## src/rtl/ram_port_arbiter_pkg.sv

```systemverilog
// Shared types and constants for the buffer RAM port arbiter.
// Holds the ownership FSM encoding and the drain length.
package ram_port_arbiter_pkg;

  typedef enum logic [2:0] {
    DMA_OWN,
    CLR,
    RUN,
    DRAIN,
    DONE
  } state_e;

  localparam int DRAIN_CYC = 2;

endpackage

```

## src/rtl/ram_port_arbiter_if.sv

```systemverilog
// RAM-side bus bundle: the DMA port, the custom port and the RAM port.
// The slave modport is the arbiter; the master modport is everything else.
interface ram_port_arbiter_if #(
  parameter int W_ADDR = 12,
  parameter int W_DATA = 128
);
  logic [W_ADDR-1:0] dma_wr_addr;
  logic [W_ADDR-1:0] dma_rd_addr;
  logic              dma_wren_a;
  logic              dma_rden_b;
  logic [W_DATA-1:0] dma_wr_data;
  logic [W_DATA-1:0] dma_rd_data;

  logic [W_ADDR-1:0] custom_wr_addr;
  logic [W_ADDR-1:0] custom_rd_addr;
  logic              custom_wren_a;
  logic              custom_rden_b;
  logic [W_DATA-1:0] custom_wr_data;
  logic [W_DATA-1:0] custom_rd_data;

  logic [W_ADDR-1:0] ram_addr_a;
  logic [W_ADDR-1:0] ram_addr_b;
  logic              ram_wren_a;
  logic              ram_rden_b;
  logic [W_DATA-1:0] ram_data_a;
  logic [W_DATA-1:0] ram_q_b;

  modport slave (
    input  dma_wr_addr, dma_rd_addr,
    input  dma_wren_a, dma_rden_b, dma_wr_data,
    output dma_rd_data,
    input  custom_wr_addr, custom_rd_addr,
    input  custom_wren_a, custom_rden_b, custom_wr_data,
    output custom_rd_data,
    output ram_addr_a, ram_addr_b,
    output ram_wren_a, ram_rden_b, ram_data_a,
    input  ram_q_b
  );

  modport master (
    output dma_wr_addr, dma_rd_addr,
    output dma_wren_a, dma_rden_b, dma_wr_data,
    input  dma_rd_data,
    output custom_wr_addr, custom_rd_addr,
    output custom_wren_a, custom_rden_b, custom_wr_data,
    input  custom_rd_data,
    input  ram_addr_a, ram_addr_b,
    input  ram_wren_a, ram_rden_b, ram_data_a,
    output ram_q_b
  );

endinterface

```

## src/rtl/ram_port_mux.sv

```systemverilog
// Two-master to RAM mux; the non-owner's strobes never reach the RAM.
// Read data fans out to both masters regardless of ownership.
module ram_port_mux #(
  parameter int W_ADDR = 12,
  parameter int W_DATA = 128
) (
  input  logic              sel_custom,
  input  logic [W_ADDR-1:0] dma_wr_addr,
  input  logic [W_ADDR-1:0] dma_rd_addr,
  input  logic              dma_wren_a,
  input  logic              dma_rden_b,
  input  logic [W_DATA-1:0] dma_wr_data,
  input  logic [W_ADDR-1:0] custom_wr_addr,
  input  logic [W_ADDR-1:0] custom_rd_addr,
  input  logic              custom_wren_a,
  input  logic              custom_rden_b,
  input  logic [W_DATA-1:0] custom_wr_data,
  input  logic [W_DATA-1:0] ram_q_b,
  output logic [W_ADDR-1:0] ram_addr_a,
  output logic [W_ADDR-1:0] ram_addr_b,
  output logic              ram_wren_a,
  output logic              ram_rden_b,
  output logic [W_DATA-1:0] ram_data_a,
  output logic [W_DATA-1:0] dma_rd_data,
  output logic [W_DATA-1:0] custom_rd_data
);

  assign ram_addr_a = sel_custom ? custom_wr_addr : dma_wr_addr;
  assign ram_addr_b = sel_custom ? custom_rd_addr : dma_rd_addr;
  assign ram_data_a = sel_custom ? custom_wr_data : dma_wr_data;
  assign ram_wren_a = sel_custom ? custom_wren_a : dma_wren_a;
  assign ram_rden_b = sel_custom ? custom_rden_b : dma_rden_b;

  assign dma_rd_data    = ram_q_b;
  assign custom_rd_data = ram_q_b;

endmodule

```

## src/rtl/ram_port_arbiter.sv

```systemverilog
// Hands the shared buffer RAM between the DMA engine and custom logic.
// Runs the ownership FSM, result-write counter, watchdog and flags.
module ram_port_arbiter
  import ram_port_arbiter_pkg::*;
#(
  parameter int W_ADDR      = 12,
  parameter int W_DATA      = 128,
  parameter int TIMEOUT_CYC = 4096
) (
  input  logic              clk,
  input  logic              rst_n,
  input  logic              dma_start,
  input  logic [W_ADDR:0]   dma_len,
  ram_port_arbiter_if.slave bus,
  output logic              custom_en,
  output logic              custom_rst,
  output logic              busy,
  output logic              done_irq,
  output logic              timeout_err,
  output logic              dma_collision,
  output logic [W_ADDR:0]   wr_count
);

  localparam int WD_W = $clog2(TIMEOUT_CYC + 1);

  state_e          state;
  logic            owner;
  logic [W_ADDR:0] len;
  logic [WD_W-1:0] wdog;
  logic [1:0]      dcnt;
  logic            dma_hit;
  logic            hit_len;
  logic            hit_wd;

  assign dma_hit = bus.dma_wren_a | bus.dma_rden_b;
  assign hit_len = bus.custom_wren_a &&
                   (wr_count + 1'b1 == len);
  // a write in the expiry cycle wins over the watchdog
  assign hit_wd  = !bus.custom_wren_a &&
                   (wdog == WD_W'(TIMEOUT_CYC));

  ram_port_mux #(
    .W_ADDR (W_ADDR),
    .W_DATA (W_DATA)
  ) u_mux (
    .sel_custom     (owner),
    .dma_wr_addr    (bus.dma_wr_addr),
    .dma_rd_addr    (bus.dma_rd_addr),
    .dma_wren_a     (bus.dma_wren_a),
    .dma_rden_b     (bus.dma_rden_b),
    .dma_wr_data    (bus.dma_wr_data),
    .custom_wr_addr (bus.custom_wr_addr),
    .custom_rd_addr (bus.custom_rd_addr),
    .custom_wren_a  (bus.custom_wren_a),
    .custom_rden_b  (bus.custom_rden_b),
    .custom_wr_data (bus.custom_wr_data),
    .ram_q_b        (bus.ram_q_b),
    .ram_addr_a     (bus.ram_addr_a),
    .ram_addr_b     (bus.ram_addr_b),
    .ram_wren_a     (bus.ram_wren_a),
    .ram_rden_b     (bus.ram_rden_b),
    .ram_data_a     (bus.ram_data_a),
    .dma_rd_data    (bus.dma_rd_data),
    .custom_rd_data (bus.custom_rd_data)
  );

  always_ff @(posedge clk or negedge rst_n) begin
    if (!rst_n) begin
      state         <= DMA_OWN;
      owner         <= 1'b0;
      custom_en     <= 1'b0;
      custom_rst    <= 1'b0;
      busy          <= 1'b0;
      done_irq      <= 1'b0;
      timeout_err   <= 1'b0;
      dma_collision <= 1'b0;
      wr_count      <= '0;
      len           <= '0;
      wdog          <= '0;
      dcnt          <= '0;
    end else begin
      done_irq   <= 1'b0;
      custom_rst <= 1'b0;
      if (owner && dma_hit) dma_collision <= 1'b1;
      unique case (state)
        DMA_OWN: begin
          if (dma_start) begin
            len           <= dma_len;
            wr_count      <= '0;
            timeout_err   <= 1'b0;
            dma_collision <= 1'b0;
            state         <= CLR;
            owner         <= 1'b1;
            busy          <= 1'b1;
            custom_rst    <= 1'b1;
          end
        end
        CLR: begin
          wdog <= '0;
          dcnt <= '0;
          if (len == '0) begin
            state    <= DONE;
            owner    <= 1'b0;
            busy     <= 1'b0;
            done_irq <= 1'b1;
          end else begin
            state     <= RUN;
            custom_en <= 1'b1;
          end
        end
        RUN: begin
          if (bus.custom_wren_a) begin
            wr_count <= wr_count + 1'b1;
            wdog     <= '0;
          end else begin
            wdog <= wdog + 1'b1;
          end
          if (hit_wd) timeout_err <= 1'b1;
          if (hit_len || hit_wd) begin
            state     <= DRAIN;
            custom_en <= 1'b0;
            dcnt      <= '0;
          end
        end
        DRAIN: begin
          if (bus.custom_wren_a && wr_count != '1)
            wr_count <= wr_count + 1'b1;
          if (dcnt == 2'(DRAIN_CYC - 1)) begin
            state    <= DONE;
            owner    <= 1'b0;
            busy     <= 1'b0;
            done_irq <= 1'b1;
          end else begin
            dcnt <= dcnt + 1'b1;
          end
        end
        DONE: state <= DMA_OWN;
        default: state <= DMA_OWN;
      endcase
    end
  end

endmodule

```

## src/flat_wrapper.sv

```systemverilog
// flat-port wrapper written by rule: the top's interface ports become plain ports
module ram_port_arbiter_flat import ram_port_arbiter_pkg::*;
#(
  parameter int W_ADDR      = 12,
  parameter int W_DATA      = 128,
  parameter int TIMEOUT_CYC = 4096
)
  (clk, rst_n, dma_start, dma_len, custom_en, custom_rst, busy, done_irq, timeout_err, dma_collision, wr_count, bus_dma_wr_addr, bus_dma_rd_addr, bus_dma_wren_a, bus_dma_rden_b, bus_dma_wr_data, bus_dma_rd_data, bus_custom_wr_addr, bus_custom_rd_addr, bus_custom_wren_a, bus_custom_rden_b, bus_custom_wr_data, bus_custom_rd_data, bus_ram_addr_a, bus_ram_addr_b, bus_ram_wren_a, bus_ram_rden_b, bus_ram_data_a, bus_ram_q_b);
  ram_port_arbiter_if #(.W_ADDR(W_ADDR), .W_DATA(W_DATA)) bus_i ();
  input  logic clk;
  input  logic rst_n;
  input  logic dma_start;
  input  logic [W_ADDR:0] dma_len;
  output logic custom_en;
  output logic custom_rst;
  output logic busy;
  output logic done_irq;
  output logic timeout_err;
  output logic dma_collision;
  output logic [W_ADDR:0] wr_count;
  input wire logic [$bits(bus_i.dma_wr_addr)-1:0] bus_dma_wr_addr;
  input wire logic [$bits(bus_i.dma_rd_addr)-1:0] bus_dma_rd_addr;
  input wire logic [$bits(bus_i.dma_wren_a)-1:0] bus_dma_wren_a;
  input wire logic [$bits(bus_i.dma_rden_b)-1:0] bus_dma_rden_b;
  input wire logic [$bits(bus_i.dma_wr_data)-1:0] bus_dma_wr_data;
  output wire logic [$bits(bus_i.dma_rd_data)-1:0] bus_dma_rd_data;
  input wire logic [$bits(bus_i.custom_wr_addr)-1:0] bus_custom_wr_addr;
  input wire logic [$bits(bus_i.custom_rd_addr)-1:0] bus_custom_rd_addr;
  input wire logic [$bits(bus_i.custom_wren_a)-1:0] bus_custom_wren_a;
  input wire logic [$bits(bus_i.custom_rden_b)-1:0] bus_custom_rden_b;
  input wire logic [$bits(bus_i.custom_wr_data)-1:0] bus_custom_wr_data;
  output wire logic [$bits(bus_i.custom_rd_data)-1:0] bus_custom_rd_data;
  output wire logic [$bits(bus_i.ram_addr_a)-1:0] bus_ram_addr_a;
  output wire logic [$bits(bus_i.ram_addr_b)-1:0] bus_ram_addr_b;
  output wire logic [$bits(bus_i.ram_wren_a)-1:0] bus_ram_wren_a;
  output wire logic [$bits(bus_i.ram_rden_b)-1:0] bus_ram_rden_b;
  output wire logic [$bits(bus_i.ram_data_a)-1:0] bus_ram_data_a;
  input wire logic [$bits(bus_i.ram_q_b)-1:0] bus_ram_q_b;
  assign bus_i.dma_wr_addr = bus_dma_wr_addr;
  assign bus_i.dma_rd_addr = bus_dma_rd_addr;
  assign bus_i.dma_wren_a = bus_dma_wren_a;
  assign bus_i.dma_rden_b = bus_dma_rden_b;
  assign bus_i.dma_wr_data = bus_dma_wr_data;
  assign bus_dma_rd_data = bus_i.dma_rd_data;
  assign bus_i.custom_wr_addr = bus_custom_wr_addr;
  assign bus_i.custom_rd_addr = bus_custom_rd_addr;
  assign bus_i.custom_wren_a = bus_custom_wren_a;
  assign bus_i.custom_rden_b = bus_custom_rden_b;
  assign bus_i.custom_wr_data = bus_custom_wr_data;
  assign bus_custom_rd_data = bus_i.custom_rd_data;
  assign bus_ram_addr_a = bus_i.ram_addr_a;
  assign bus_ram_addr_b = bus_i.ram_addr_b;
  assign bus_ram_wren_a = bus_i.ram_wren_a;
  assign bus_ram_rden_b = bus_i.ram_rden_b;
  assign bus_ram_data_a = bus_i.ram_data_a;
  assign bus_i.ram_q_b = bus_ram_q_b;
  ram_port_arbiter #(.W_ADDR(W_ADDR), .W_DATA(W_DATA), .TIMEOUT_CYC(TIMEOUT_CYC)) u_core (.clk(clk), .rst_n(rst_n), .dma_start(dma_start), .dma_len(dma_len), .bus(bus_i), .custom_en(custom_en), .custom_rst(custom_rst), .busy(busy), .done_irq(done_irq), .timeout_err(timeout_err), .dma_collision(dma_collision), .wr_count(wr_count));
endmodule
```

## config.mk

```make
export PLATFORM = asap7
export DESIGN_NAME = ram_port_arbiter_flat
export DESIGN_NICKNAME = d
export VERILOG_FILES = /design/src/rtl/ram_port_arbiter_pkg.sv /design/src/rtl/ram_port_arbiter_if.sv /design/src/rtl/ram_port_mux.sv /design/src/rtl/ram_port_arbiter.sv /design/src/flat_wrapper.sv
export SDC_FILE = /design/constraint.sdc
export NUM_CORES = 1
export LEC_CHECK = 0
export BUFFER_PORTS_ARGS = -buffer_cell BUFx2_ASAP7_75t_R
export CAP_MARGIN = 30
export CELL_PAD_IN_SITES_DETAIL_PLACEMENT = 1
export CELL_PAD_IN_SITES_GLOBAL_PLACEMENT = 1
export CORE_AREA = 1.5 1.5 28.7 28.9
export CORNER = TC
export CTS_CLUSTER_DIAMETER = 8
export DETAILED_ROUTE_END_ITERATION = 10
export DIE_AREA = 0 0 30.2 30.4
export GPL_TIMING_DRIVEN = 0
export HOLD_SLACK_MARGIN = 8.0
export PLACE_DENSITY_LB_ADDON = 0.1
export SLEW_MARGIN = 30
export SYNTH_ARGS = -nofsm -noshare
export SYNTH_HDL_FRONTEND = slang
export SYNTH_SLANG_ARGS = --single-unit
```

## constraint.sdc

```tcl
# times in ps, capacitances in fF
create_clock -name clk -period 395 [get_ports clk]
set_clock_uncertainty 20 [all_clocks]
set_input_delay 19.75 -clock clk [delete_from_list [all_inputs] [get_ports clk]]
set_output_delay 19.75 -clock clk [all_outputs]
set_load 1 [all_outputs]
```

# [Yosys cells after proc, flatten, opt, wreduce, memory -nomap -nowiden]
# Index checks and enable logic that the tools add are counted.
[totals] register_bits=50
[classes] bitwise_logic=1 n_reduce_logical=20 muxes=37 eq_ne=16 add_sub_neg=3
[op_table] cell="2-to-1 mux 128 bit" count=1
[op_table] cell="2-to-1 mux 13 bit" count=4
[op_table] cell="case mux 13 bit (3 select lines)" count=1
[op_table] cell="adder 13 x 1 -> 13 bit (second input constant)" count=2
[op_table] cell="case mux 13 bit (2 select lines)" count=1
[op_table] cell="2-to-1 mux 12 bit" count=2
[op_table] cell="2-to-1 mux 1 bit" count=16
[op_table] cell="== test 13 bit" count=1
[op_table] cell="== test 13 bit (second input constant)" count=1
[op_table] cell="logical NOT 13 bit" count=1
[op_table] cell="!= test 13 bit (second input constant)" count=1
[op_table] cell="2-to-1 mux 3 bit" count=4
[op_table] cell="case mux 3 bit (4 select lines)" count=1
[op_table] cell="AND reduction 3 bit" count=4
[op_table] cell="!= test 2 x 1 -> 1 bit (second input constant)" count=5
[op_table] cell="nonzero test 3 bit" count=3
[op_table] cell="!= test 2 bit (second input constant)" count=4
[op_table] cell="AND reduction 4 bit" count=2
[op_table] cell="== test 3 x 2 -> 1 bit (second input constant)" count=2
[op_table] cell="case mux 1 bit (2 select lines)" count=3
[op_table] cell="case mux 2 bit (3 select lines)" count=1
[op_table] cell="logical AND 1 bit" count=4
[op_table] cell="2-to-1 mux 2 bit" count=2
[op_table] cell="nonzero test 2 bit" count=2
[op_table] cell="9 further kinds" count=9

# [Depth between registers and ports, before layout]
# Gate-level depths: netlist (run 1).
[logic_depth] ltp_word=6 ltp_mapped=9 mapped_depth_nobuf=6

# [Modules after synthesis]
# A second synthesis (run 1) with hierarchy kept.
[hier_totals] cells_unflattened=898 area_unflattened_um2=92.087
[by_module_without_submodules] module="ram_port_mux" n_inst=1 area_per_inst_um2=48.814 cells_each=598
[by_module_without_submodules] module="ram_port_arbiter" n_inst=1 area_per_inst_um2=43.273 cells_each=300

# [Worst setup path after synthesis (run 1)]
# OpenSTA, ideal clock, no wires.
[synth_timing] kind="register to register" from="register u_core.wr_count[1]" to="register u_core.wr_count[4]" slack_ps=54.9 period_less_slack_ps=340.1 required_ps=353.9 path_stages_with_launch=10 setup_time_ps=21.1 arrival_time_ps=299.0 cell_sequence="DFFASRHQNx1 -> BUFx6f -> OR4x1 -> BUFx6f -> OR3x1 -> OA31x2 -> OA21x2 -> BUFx12f -> OAI21x1 -> AO32x2"
[synth_via] elab_chain_cells=4 elab_cells_between_ends=8 cone_classes="1 x add/sub; 2 x eq/ne; 3 x mux; 2 x reduce/logical"
[synth_rtl] element="start: declaration" line_no="ram_port_arbiter.sv:21" source="output logic [W_ADDR:0] wr_count"
[synth_rtl] element="start signal: assignment" line_no="ram_port_arbiter.sv:113" source="wr_count <= wr_count + 1'b1;"
[synth_rtl] element="start signal: assignment" line_no="ram_port_arbiter.sv:127" source="wr_count <= wr_count + 1'b1;"
[synth_rtl] element="branches (longest 4 deep; another with adder 13 x 1 -> 13 bit)"
# Several ways; the timed one is not identified. The select of a mux whose other input is x is not followed.
# A chain may end at the register's enable or synchronous reset.

# [Worst setup path after layout (run 1)]
# Ends and elaborated chain as after synthesis.

==> results.yml, run 1 <==
route:
  drtPass1Iterations: 3
  drcViolationCount: 0
  antenna_left: 0
  vias: 11700
  drtIter0Drc: 119
  m2Wirelength_mm: 2.15
  viasPerCell: 5.82
  m4_length_mm: 1.65
  wl_m3_mm: 2.47
  routed_wl_mm: 7.28
  wl_per_cell_um: 3.61
clocking:
  cts_buffer_depth: 2
  cts_tree: "built"
  clk_latency_ps: 52
  postCtsSetupRepairBufs: 0
  cts_buffers: 5
  path_clk_slew_ps: 21
  root_buffer: "BUFx8"
  cts.repair.resized: 0
  cts-htree-levels: 2
  cts_sinks: 50
synthesis:
  yosys_most_used_dff: "DFFASRHQNx1"
  synth_seq_cells: 50
  syn_inst: 912
  synth.yosys.seq_area_share_pct: 20.4
  synth-warning-count: 1
  synthDistinctLibCells: 39
  syn_area_per_cell_sq_um: 0.102
  async_flop_share_pct: 100
  syn-cell-area_sq_um: 92.9
worst_hold_path:
  hp-class: "input port to asynchronous set/reset pin"
timing:
  final_hold_viol_count: 0
  finalCritPeriodShare_pct: 92.2
  final-max-slew-violation-count: 0
  worst_pin_slew_ps: 181
  finalCriticalPeriod_ps: 364
  hold_slack_ps: 10.4
  setup_tns_ps: 0
  worst_slack_ps: 30.7
  relSlewSlack_pct: 43.6
  setup_violations: 0
  fmax_mhz: 2750
  grt_setup_unrepaired: "false"
grt:
  grt_pass1_wl_mm: 9.35
  overflow: 0
  grtUsageTotal_pct: 8.92
  grt_max_degree: 51
  grt_pass1_vias: 11300
placement:
  numPortBuffers: 752
  detailed_place_hpwl_mm: 6.72
  pre_cts_ws_ps: 29.5
  gp_congestion: 0.605
finish:
  nets: 2215
  areaGrowthSynthToFinish_pct: 74.1
  fin_util_pct: 21.8
  diodes: 0
  drive_gt1_share_pct: 75.2
  fillCellCount: 4271
power_and_ir_drop:
  powerDensity_mw_per_mm2: 10400
  p_leak_nw: 135
  ir_worst_vdd_mv: 2.75
  total_power_w: 0.00168
worst_setup_path:
  end_kind: "flop"
  path_buf_inv: 3
  critPathTopFamily: "compound AO/OA/AOI/OAI gates"
  critPathMaxStageDelay_ps: 62
  arrival_ps: 381
  crit_chain: "BUFx6f, OR4x1, BUFx6f, OR3x1, OA31x2, OA21x2, BUFx12f, OAI21x1, AO32x2"
  worstSetupPathType: "flop to flop"
  crit_top_cell: "BUFx6f"
  critical_path.startpoint_type: "flop"
  crit_slowest_cell: "DFFASRHQNx1"
  required_ps: 412
  crit_fanout: 10
floorplanning:
  start_util_pct: 12.5
  dieArea_sq_um: 918
  core_sq_um: 741
  die_w_um: 30.2
  ios: 881
  rows: 101
  die_h_um: 30.4
outcome:
  run_status: "finished, final reports clean"
run:
  maxCapViolCount: 0
==> worst register-to-register path: cells and delay by family (launching register included) <==
family                 cells  stage delay [ps]
AO/OA/AOI/OAI              4              108
buffers and inverters      3               77
flip-flops                 1               62
AND/OR/NAND/NOR            2               83
==> stage by stage <==
stage,area (sq um),std cells
CTS,162,2016
finish,162,2017
global placement,157,1966
floorplan,95.1,961
global route,162,2017
detailed placement,157,1966
==> routing by layer <==
metal	global-route usage, %	up-vias	part of all wire, %
M7	0	-	0
M2	14.7	5571	30
M4	10.5	618	23
M6	0	0	0
M1	-	4384	-
M3	13.7	1153	34
M5	6.52	4	14
==> what timing repair did <==
item | 4_1_cts | 5_1_grt
endpoints found under the hold margin | 67 | 11
setup endpoints to repair | 0 | 0
hold buffers | 42 | 1
==> report_power, final <==
| part | leakage [nW] | internal (W) | switching, W | total [W] |
|---|---|---|---|---|
| clock network | 1.88 | 0.0000656 | 0.0000538 | 0.000119 |
| logic | 126 | 0.000720 | 0.000625 | 0.00135 |
| registers | 7.82 | 0.000177 | 0.0000392 | 0.000216 |
| total | 135 | 0.000962 | 0.000718 | 0.00168 |
==> cell type report <==
type,count,area [sq um],share of cell area [%]
tap,253,7.38,4.56
clock inverter,1,0.0729,0.0451
sequential,50,19.0,11.7
multi-input combinational,518,49.5,30.6
clock buffer,7,1.28,0.793
timing repair buffer,795,58.0,35.8
buffer,304,22.7,14.0
tie,50,2.19,1.35
inverter,39,1.71,1.05
==> state kept, by name, summed over array words and instances, names as in the netlist <==
signal,flops
u_core.state,3
u_core.len,13
u_core.dcnt,2
u_core.custom_en,1
u_core.done_irq,1
u_core.custom_rst,1
u_core.wr_count,13
u_core.dma_collision,1
u_core.wdog,13
u_core.busy,1
u_core.timeout_err,1
==> cells in the mapped netlist, drive strengths merged, types with 2 or more instances <==
master | count | area (sq um)
AND2 | 169 | 14.8
NOR2 | 19 | 1.72
AOI21 | 9 | 1.05
OAI21 | 21 | 2.45
AND3 | 10 | 0.875
AO21 | 187 | 16.4
OR3 | 20 | 1.75
AO32 | 2 | 0.248
INV | 39 | 1.71
XNOR2 | 10 | 1.60
AO221 | 2 | 0.292
BUF | 304 | 22.7
AND4 | 16 | 1.63
OR4 | 4 | 0.408
OA21 | 10 | 1.02
DFFASRHQN | 50 | 19.0
NOR3 | 2 | 0.321
XOR2 | 6 | 0.962
OR2 | 10 | 0.875
OA31 | 4 | 0.875
NAND2 | 7 | 0.671
==> kinds of logic after synthesis <==
kind of cell	share of synthesized area [%]
other cells	0.0471
xor+xnor	2.76
buf+inv	26.3
simple gates	25.2
compound gates	25.3
flops	20.4
==> cells in the final DEF, fill, tap and decap left out, types with 2 or more instances in the layout <==
cell type,synthesis,final
BUFx2,296,1089
BUFx8,0,5
OA31x2,4,4
AO21x1,182,182
XOR2x2,6,6
DFFASRHQNx1,50,50
NAND2x1,6,6
XNOR2x2,10,10
AND3x1,10,10
OAI21x1,21,21
AOI21x1,9,9
INVx1,39,39
OR2x2,10,10
OR3x1,20,20
AND2x2,169,169
AO221x1,2,2
AND4x1,16,16
OR4x1,4,4
NOR2x1,18,18
OA21x2,10,10
NOR3x1,2,2
TIEHIx1,1,50
BUFx3,3,5
AO21x2,5,5
BUFx10,0,2
BUFx6f,4,4
==> final timing paths <==
check                                    from                    to  slack [ps]  cells past startpoint
setup / recovery           u_core.wr_count[1]    u_core.wr_count[4]          31                      9
hold / removal                          rst_n    u_core.wr_count[8]          10                      4
setup reg to reg           u_core.wr_count[1]    u_core.wr_count[4]          31                      9
hold reg to reg                u_core.dcnt[0]        u_core.dcnt[0]          41                      1
max in group asynchronous               rst_n       u_core.wdog[11]         291                      4
min in group clk               bus_dma_wren_a  u_core.dma_collision          13                      4
Note: power is estimated with default switching activity, not from simulation.
==> run 2, diff against run 1 <==
--- a/config.mk
+++ b/config.mk
@@ -7,7 +7,7 @@
 export LEC_CHECK = 0
 export BUFFER_PORTS_ARGS = -buffer_cell BUFx2_ASAP7_75t_R
 export CAP_MARGIN = 30
-export CELL_PAD_IN_SITES_DETAIL_PLACEMENT = 1
+export CELL_PAD_IN_SITES_DETAIL_PLACEMENT = 0
 export CELL_PAD_IN_SITES_GLOBAL_PLACEMENT = 1
 export CORE_AREA = 1.5 1.5 28.7 28.9
 export CORNER = TC
@@ -15,7 +15,7 @@
 export DETAILED_ROUTE_END_ITERATION = 10
 export DIE_AREA = 0 0 30.2 30.4
 export GPL_TIMING_DRIVEN = 0
-export HOLD_SLACK_MARGIN = 8.0
+export HOLD_SLACK_MARGIN = 2.0
 export PLACE_DENSITY_LB_ADDON = 0.1
 export SLEW_MARGIN = 30
 export SYNTH_ARGS = -nofsm -noshare
==> results.yml, run 2 (synthesis gave the netlist of run 1 again) <==
route:
  drcViolationCount: 0
  vias: 11700
  m4_length_mm: 1.56
  drtIter0Drc: 98
  wl_m3_mm: 2.45
  routed_wl_mm: 7.15
  drtPass1Iterations: 2
  m2Wirelength_mm: 2.17
  wl_per_cell_um: 3.55
  viasPerCell: 5.80
  antenna_left: 0
timing:
  fmax_mhz: 2740
  finalCriticalPeriod_ps: 365
  setup_violations: 0
  relSlewSlack_pct: 45.6
  final_hold_viol_count: 0
  worst_pin_slew_ps: 174
  final-max-slew-violation-count: 0
  hold_slack_ps: 2.98
  setup_tns_ps: 0
  grt_setup_unrepaired: "false"
  finalCritPeriodShare_pct: 92.3
finish:
  final_cell_area_sq_um: 161
  mostFrequentLayoutCells: "BUFx2, AO21x1, AND2x2"
  fin_util_pct: 21.8
  areaGrowthSynthToFinish_pct: 73.7
  diodes: 0
  final_common_cell: "BUFx2"
  reg.largest.list: "u_core.len x13, u_core.wdog x13, u_core.wr_count x13"
  nets: 2210
  drive_gt1_share_pct: 75.2
  fillCellCount: 3658
grt:
  grtUsageTotal_pct: 8.71
  grt_pass1_vias: 10800
  overflow: 0
  grt_max_degree: 51
  grt_pass1_wl_mm: 9.06
floorplanning:
  start_util_pct: 12.5
  dieArea_sq_um: 918
  ios: 881
  rows: 101
  die_h_um: 30.4
  die_w_um: 30.2
  core_sq_um: 741
clocking:
  cts_tree: "built"
  cts_buffer_depth: 2
  cts-htree-levels: 2
  cts_buffers: 5
  path_clk_slew_ps: 20
  clk_latency_ps: 51
  root_buffer: "BUFx8"
  postCtsSetupRepairBufs: 0
  cts_sinks: 50
power_and_ir_drop:
  p_leak_nw: 135
  ir_worst_vdd_mv: 3.14
  powerDensity_mw_per_mm2: 10400
outcome:
  run_status: "finished, final reports clean"
worst_setup_path:
  crit_fanout: 10
  critical_path.startpoint_type: "flop"
  crit_chain: "BUFx6f, OR4x1, BUFx6f, OR3x1, OA31x2, OA21x2, BUFx12f, OAI21x1, AO32x2"
  crit_slowest_cell: "DFFASRHQNx1"
  arrival_ps: 379
  end_kind: "flop"
  path_buf_inv: 3
  crit_top_cell: "BUFx6f"
  required_ps: 410
  worstSetupPathType: "flop to flop"
  critPathMaxStageDelay_ps: 61
  critPathTopFamily: "compound AO/OA/AOI/OAI gates"
worst_hold_path:
  hp-class: "input port to flop"
run:
  maxCapViolCount: 0
placement:
  gp_congestion: 0.605
  numPortBuffers: 752
  detailed_place_hpwl_mm: 6.59
  place_area_sq_um: 157
==> run 2: repair_timing <==
action,4_1_cts,5_1_grt
hold endpoints to repair,65,3
gates resized for setup,0,0
endpoints found under the setup margin,0,0
hold buffers,37,1
==> run 2: stage by stage <==
step	instances	setup slack, ps	power (W)
after CTS	2011	31.4	0.00171
after global routing	2012	21.7	0.00177
after detailed placement	1966	30.5	0.00157
after floorplan	961	54.9	0.00107
after global placement	1966	28.8	0.00158
final	2012	30.4	0.00167
==> run 2: tightest hold or removal path: stages <==
cell,delay (ps)
BUFx2,16
BUFx2,17
BUFx2,17
AO21x1,19
==> run 2: final timing paths <==
path                            slack [ps]  cells after the start                  to                from
max in group asynchronous              294                      4     u_core.wdog[11]               rst_n
worst max register to register          30                      9  u_core.wr_count[4]  u_core.wr_count[0]
worst min-delay path                     3                      4       u_core.len[2]          dma_len[2]
worst max-delay path                    30                      9  u_core.wr_count[4]  u_core.wr_count[0]
worst min register to register          41                      1      u_core.dcnt[0]      u_core.dcnt[0]
min in group asynchronous               12                      4  u_core.wr_count[9]               rst_n
==> run 2: cell type report <==
type	instances	area, sq um	share of cell area [%]
Clock buffer	7	1.28	0.795
Sequential cell	50	19.0	11.7
Clock inverter	1	0.0729	0.0452
Timing Repair Buffer	790	57.6	35.7
Tap cell	253	7.38	4.57
Multi-Input combinational cell	518	49.5	30.7
Tie cell	50	2.19	1.35
Inverter	39	1.71	1.06
Buffer	304	22.7	14.1
==> run 2: power by group <==
part	internal (W)	leakage [nW]	switching [W]
Combinational	0.000714	125	0.000623
Sequential	0.000177	7.82	0.0000392
Clock	0.0000656	1.88	0.0000538
Total	0.000956	135	0.000716
==> run 2: routing by layer <==
layer	vias to the layer above	GRT usage [%]	part of all wire, %
M4	632	9.83	22
M2	5487	14.7	30
M3	1155	13.5	34
M6	4	0.0734	0.084
M7	-	0	0
M5	8	6.17	13
M1	4374	-	-
==> run 3, diff against run 2 <==
--- a/config.mk
+++ b/config.mk
@@ -5,16 +5,16 @@
 export SDC_FILE = /design/constraint.sdc
 export NUM_CORES = 1
 export LEC_CHECK = 0
+export ABC_AREA = 1
 export BUFFER_PORTS_ARGS = -buffer_cell BUFx2_ASAP7_75t_R
 export CAP_MARGIN = 30
 export CELL_PAD_IN_SITES_DETAIL_PLACEMENT = 0
 export CELL_PAD_IN_SITES_GLOBAL_PLACEMENT = 1
-export CORE_AREA = 1.5 1.5 28.7 28.9
+export CORE_AREA = 1.5 1.5 28.8 29
 export CORNER = TC
 export CTS_CLUSTER_DIAMETER = 8
 export DETAILED_ROUTE_END_ITERATION = 10
-export DIE_AREA = 0 0 30.2 30.4
-export GPL_TIMING_DRIVEN = 0
+export DIE_AREA = 0 0 30.3 30.5
 export HOLD_SLACK_MARGIN = 2.0
 export PLACE_DENSITY_LB_ADDON = 0.1
 export SLEW_MARGIN = 30
==> results.yml, run 3 <==
outcome:
  run_status: "complete, but fails checks"
  failed_checks: "slew limit, setup timing"
route:
  viasPerCell: 6.25
  m2Wirelength_mm: 1.90
  drcViolationCount: 0
  wl_per_cell_um: 4.09
  top_layer_used: "M7"
  vias: 9425
  m4_length_mm: 1.28
  routed_wl_mm: 6.17
  drtPass1Iterations: 4
  drtIter0Drc: 138
  wl_m3_mm: 2.15
  antenna_left: 0
timing:
  hold_slack_ps: 12.6
  relSlewSlack_pct: -70.5
  fmax_mhz: 1870
  final_hold_viol_count: 0
  finalCriticalPeriod_ps: 535
  setup_violations: 143
  finalCritPeriodShare_pct: 135
  grt_setup_unrepaired: "false"
  final-max-slew-violation-count: 134
  worst_slack_ps: -140
  worst_pin_slew_ps: 546
finish:
  diodes: 0
  multi_input_area_sq_um: 50.4
  seq_area_sq_um: 19.0
  fillCellCount: 3403
  reg.largest.list: "u_core.len x13, u_core.wdog x13, u_core.wr_count x13"
  drive_gt1_share_pct: 62.1
  areaGrowthSynthToFinish_pct: 32.6
  final_common_cell: "BUFx2"
  nets: 1706
  mostFrequentLayoutCells: "BUFx2, AO21x1, AND2x2"
clocking:
  cts_buffer_depth: 2
  cts_sinks: 50
  cts-htree-levels: 2
  cts_buffers: 5
  root_buffer: "BUFx8"
  path_clk_slew_ps: 20
  clk_latency_ps: 52
  cts_tree: "built"
worst_setup_path:
  worstSetupPathType: "flop to output pin"
  r2r-end: "u_core.dcnt[0]"
  reg2reg_depth: 13
  critical_path.startpoint_type: "flop"
  arrival_ps: 495
  required_ps: 355
  crit_fanout: 155
  ff2ff_setup_slack_ps: 41
  end_kind: "output pin"
  reg2reg_from: "u_core.wr_count[2]"
placement:
  detailed_place_hpwl_mm: 5.38
  gp_congestion: 0.553
  numPortBuffers: 496
grt:
  grtUsageTotal_pct: 7.54
  grt_max_degree: 156
  grt_pass1_vias: 8541
  grt_pass1_wl_mm: 7.78
  overflow: 0
floorplanning:
  die_w_um: 30.3
  start_util_pct: 12.6
  ios: 881
  dieArea_sq_um: 924
  core_sq_um: 744
  die_h_um: 30.5
  rows: 101
synthesis:
  synth.area.top_cells: "BUFx2, DFFASRHQNx1, AO21x1"
  syn-cell-area_sq_um: 93.6
  synth.yosys.seq_area_share_pct: 20.2
  async_flop_share_pct: 100
  syn_inst: 937
  synth_seq_cells: 50
  yosys_most_used_dff: "DFFASRHQNx1"
  yosysTopAreaCellShare_pct: 22.7
  synth-warning-count: 1
  synth_most_common_cell: "BUFx2"
  synthTopCellsByCount: "BUFx2, AO21x1, AND2x2"
  synth_top_area_cell: "BUFx2"
  syn_area_per_cell_sq_um: 0.0999
  synthDistinctLibCells: 33
worst_hold_path:
  hp-class: "input port to flop"
  hp-start: "bus_dma_rden_b"
  holdPathStages: 4
  min_to: "u_core.dma_collision"
run:
  maxCapViolCount: 0
power_and_ir_drop:
  total_power_w: 0.00160
  ir_worst_vdd_mv: 5.85
  p_leak_nw: 98.9
  powerDensity_mw_per_mm2: 12900
-- run 3: changes by cell type after synthesis, sizes merged, moves of 9 or more --
cell   previous run  this run
AND3             10        19
OR2              10         1
OR3              20         3
INV              39        56
NOR2             19        54
OAI21            21        11
AND4             16         4
XOR2              6        17
NAND2             7        40
-- run 3: worst max-delay path by stage --
stage	startpoint	endpoint	slack, ps
2_1_floorplan	u_core.wr_count[2]	u_core.dcnt[0]	34
3_3_place_gp	u_core.wr_count[0]	u_core.dcnt[0]	34
3_5_place_dp	u_core.wr_count[0]	u_core.dcnt[0]	33
4_1_cts	u_core.wr_count[0]	u_core.dcnt[0]	36
5_1_grt	u_core.busy	bus_ram_addr_a[8]	8
6_report	u_core.busy	bus_ram_addr_a[8]	-140
-- run 3: what timing repair did --
item	in CTS	in global routing
gates resized for setup	0	4
setup endpoints to repair	0	13
hold buffers	47	0
endpoints found under the hold margin	39	0
setup buffers	0	0
-- run 3: cell type report --
cell class,instances,share of cell area (%)
tie,50,1.76
clock inverter,1,0.0939
timing repair buffer,557,33.4
tap,253,5.94
sequential,50,15.3
clock buffer,7,0.904
inverter,56,2.11
multi-input combinational,534,40.6
-- run 3: worst max-delay path: stages, from the launching register on --
cell and delay, ps:
DFFASRHQNx1 81, BUFx24 41, AND2x2 98, AO21x1 30, BUFx2 24
-- run 3: cells by family (layout without fill, tap and decap cells) --
logic type                Yosys count  count (layout)  synth area share (%)
buffers and inverters             352             621                  26.2
DFF                                50              50                  20.2
and+or+nand+nor                   301             301                  29.3
AOI/OAI and AO/OA                 214             214                  21.0
xor gates and xnor gates           19              19                  3.27
other                               1              50                0.0467
-- run 3: per-stage QoR --
step                area [sq um]  worst slack (ps)  utilization, %  std cells  TNS, ps
floorplan                   95.8              34.1               -        986        0
global placement             119              33.8            16.0       1453        0
detailed placement           119              33.2            16.0       1453        0
CTS                          124              36.5            16.7       1508        0
global route                 124              7.94            16.7       1508        0
finish                       124              -140            16.7       1508   -15159
-- run 3: layer usage --
metal | up-vias | GRT usage (%)
M2 | 4590 | 12.6
M7 | - | 0.0482
M5 | 260 | 3.19
M1 | 3302 | -
M4 | 510 | 8.53
M6 | 22 | 3.33
M3 | 741 | 11.7
-- run 3: power breakdown --
group          internal, W  switching (W)
registers         0.000172      0.0000446
logic             0.000660       0.000610
clock network    0.0000562      0.0000559
total             0.000887       0.000710
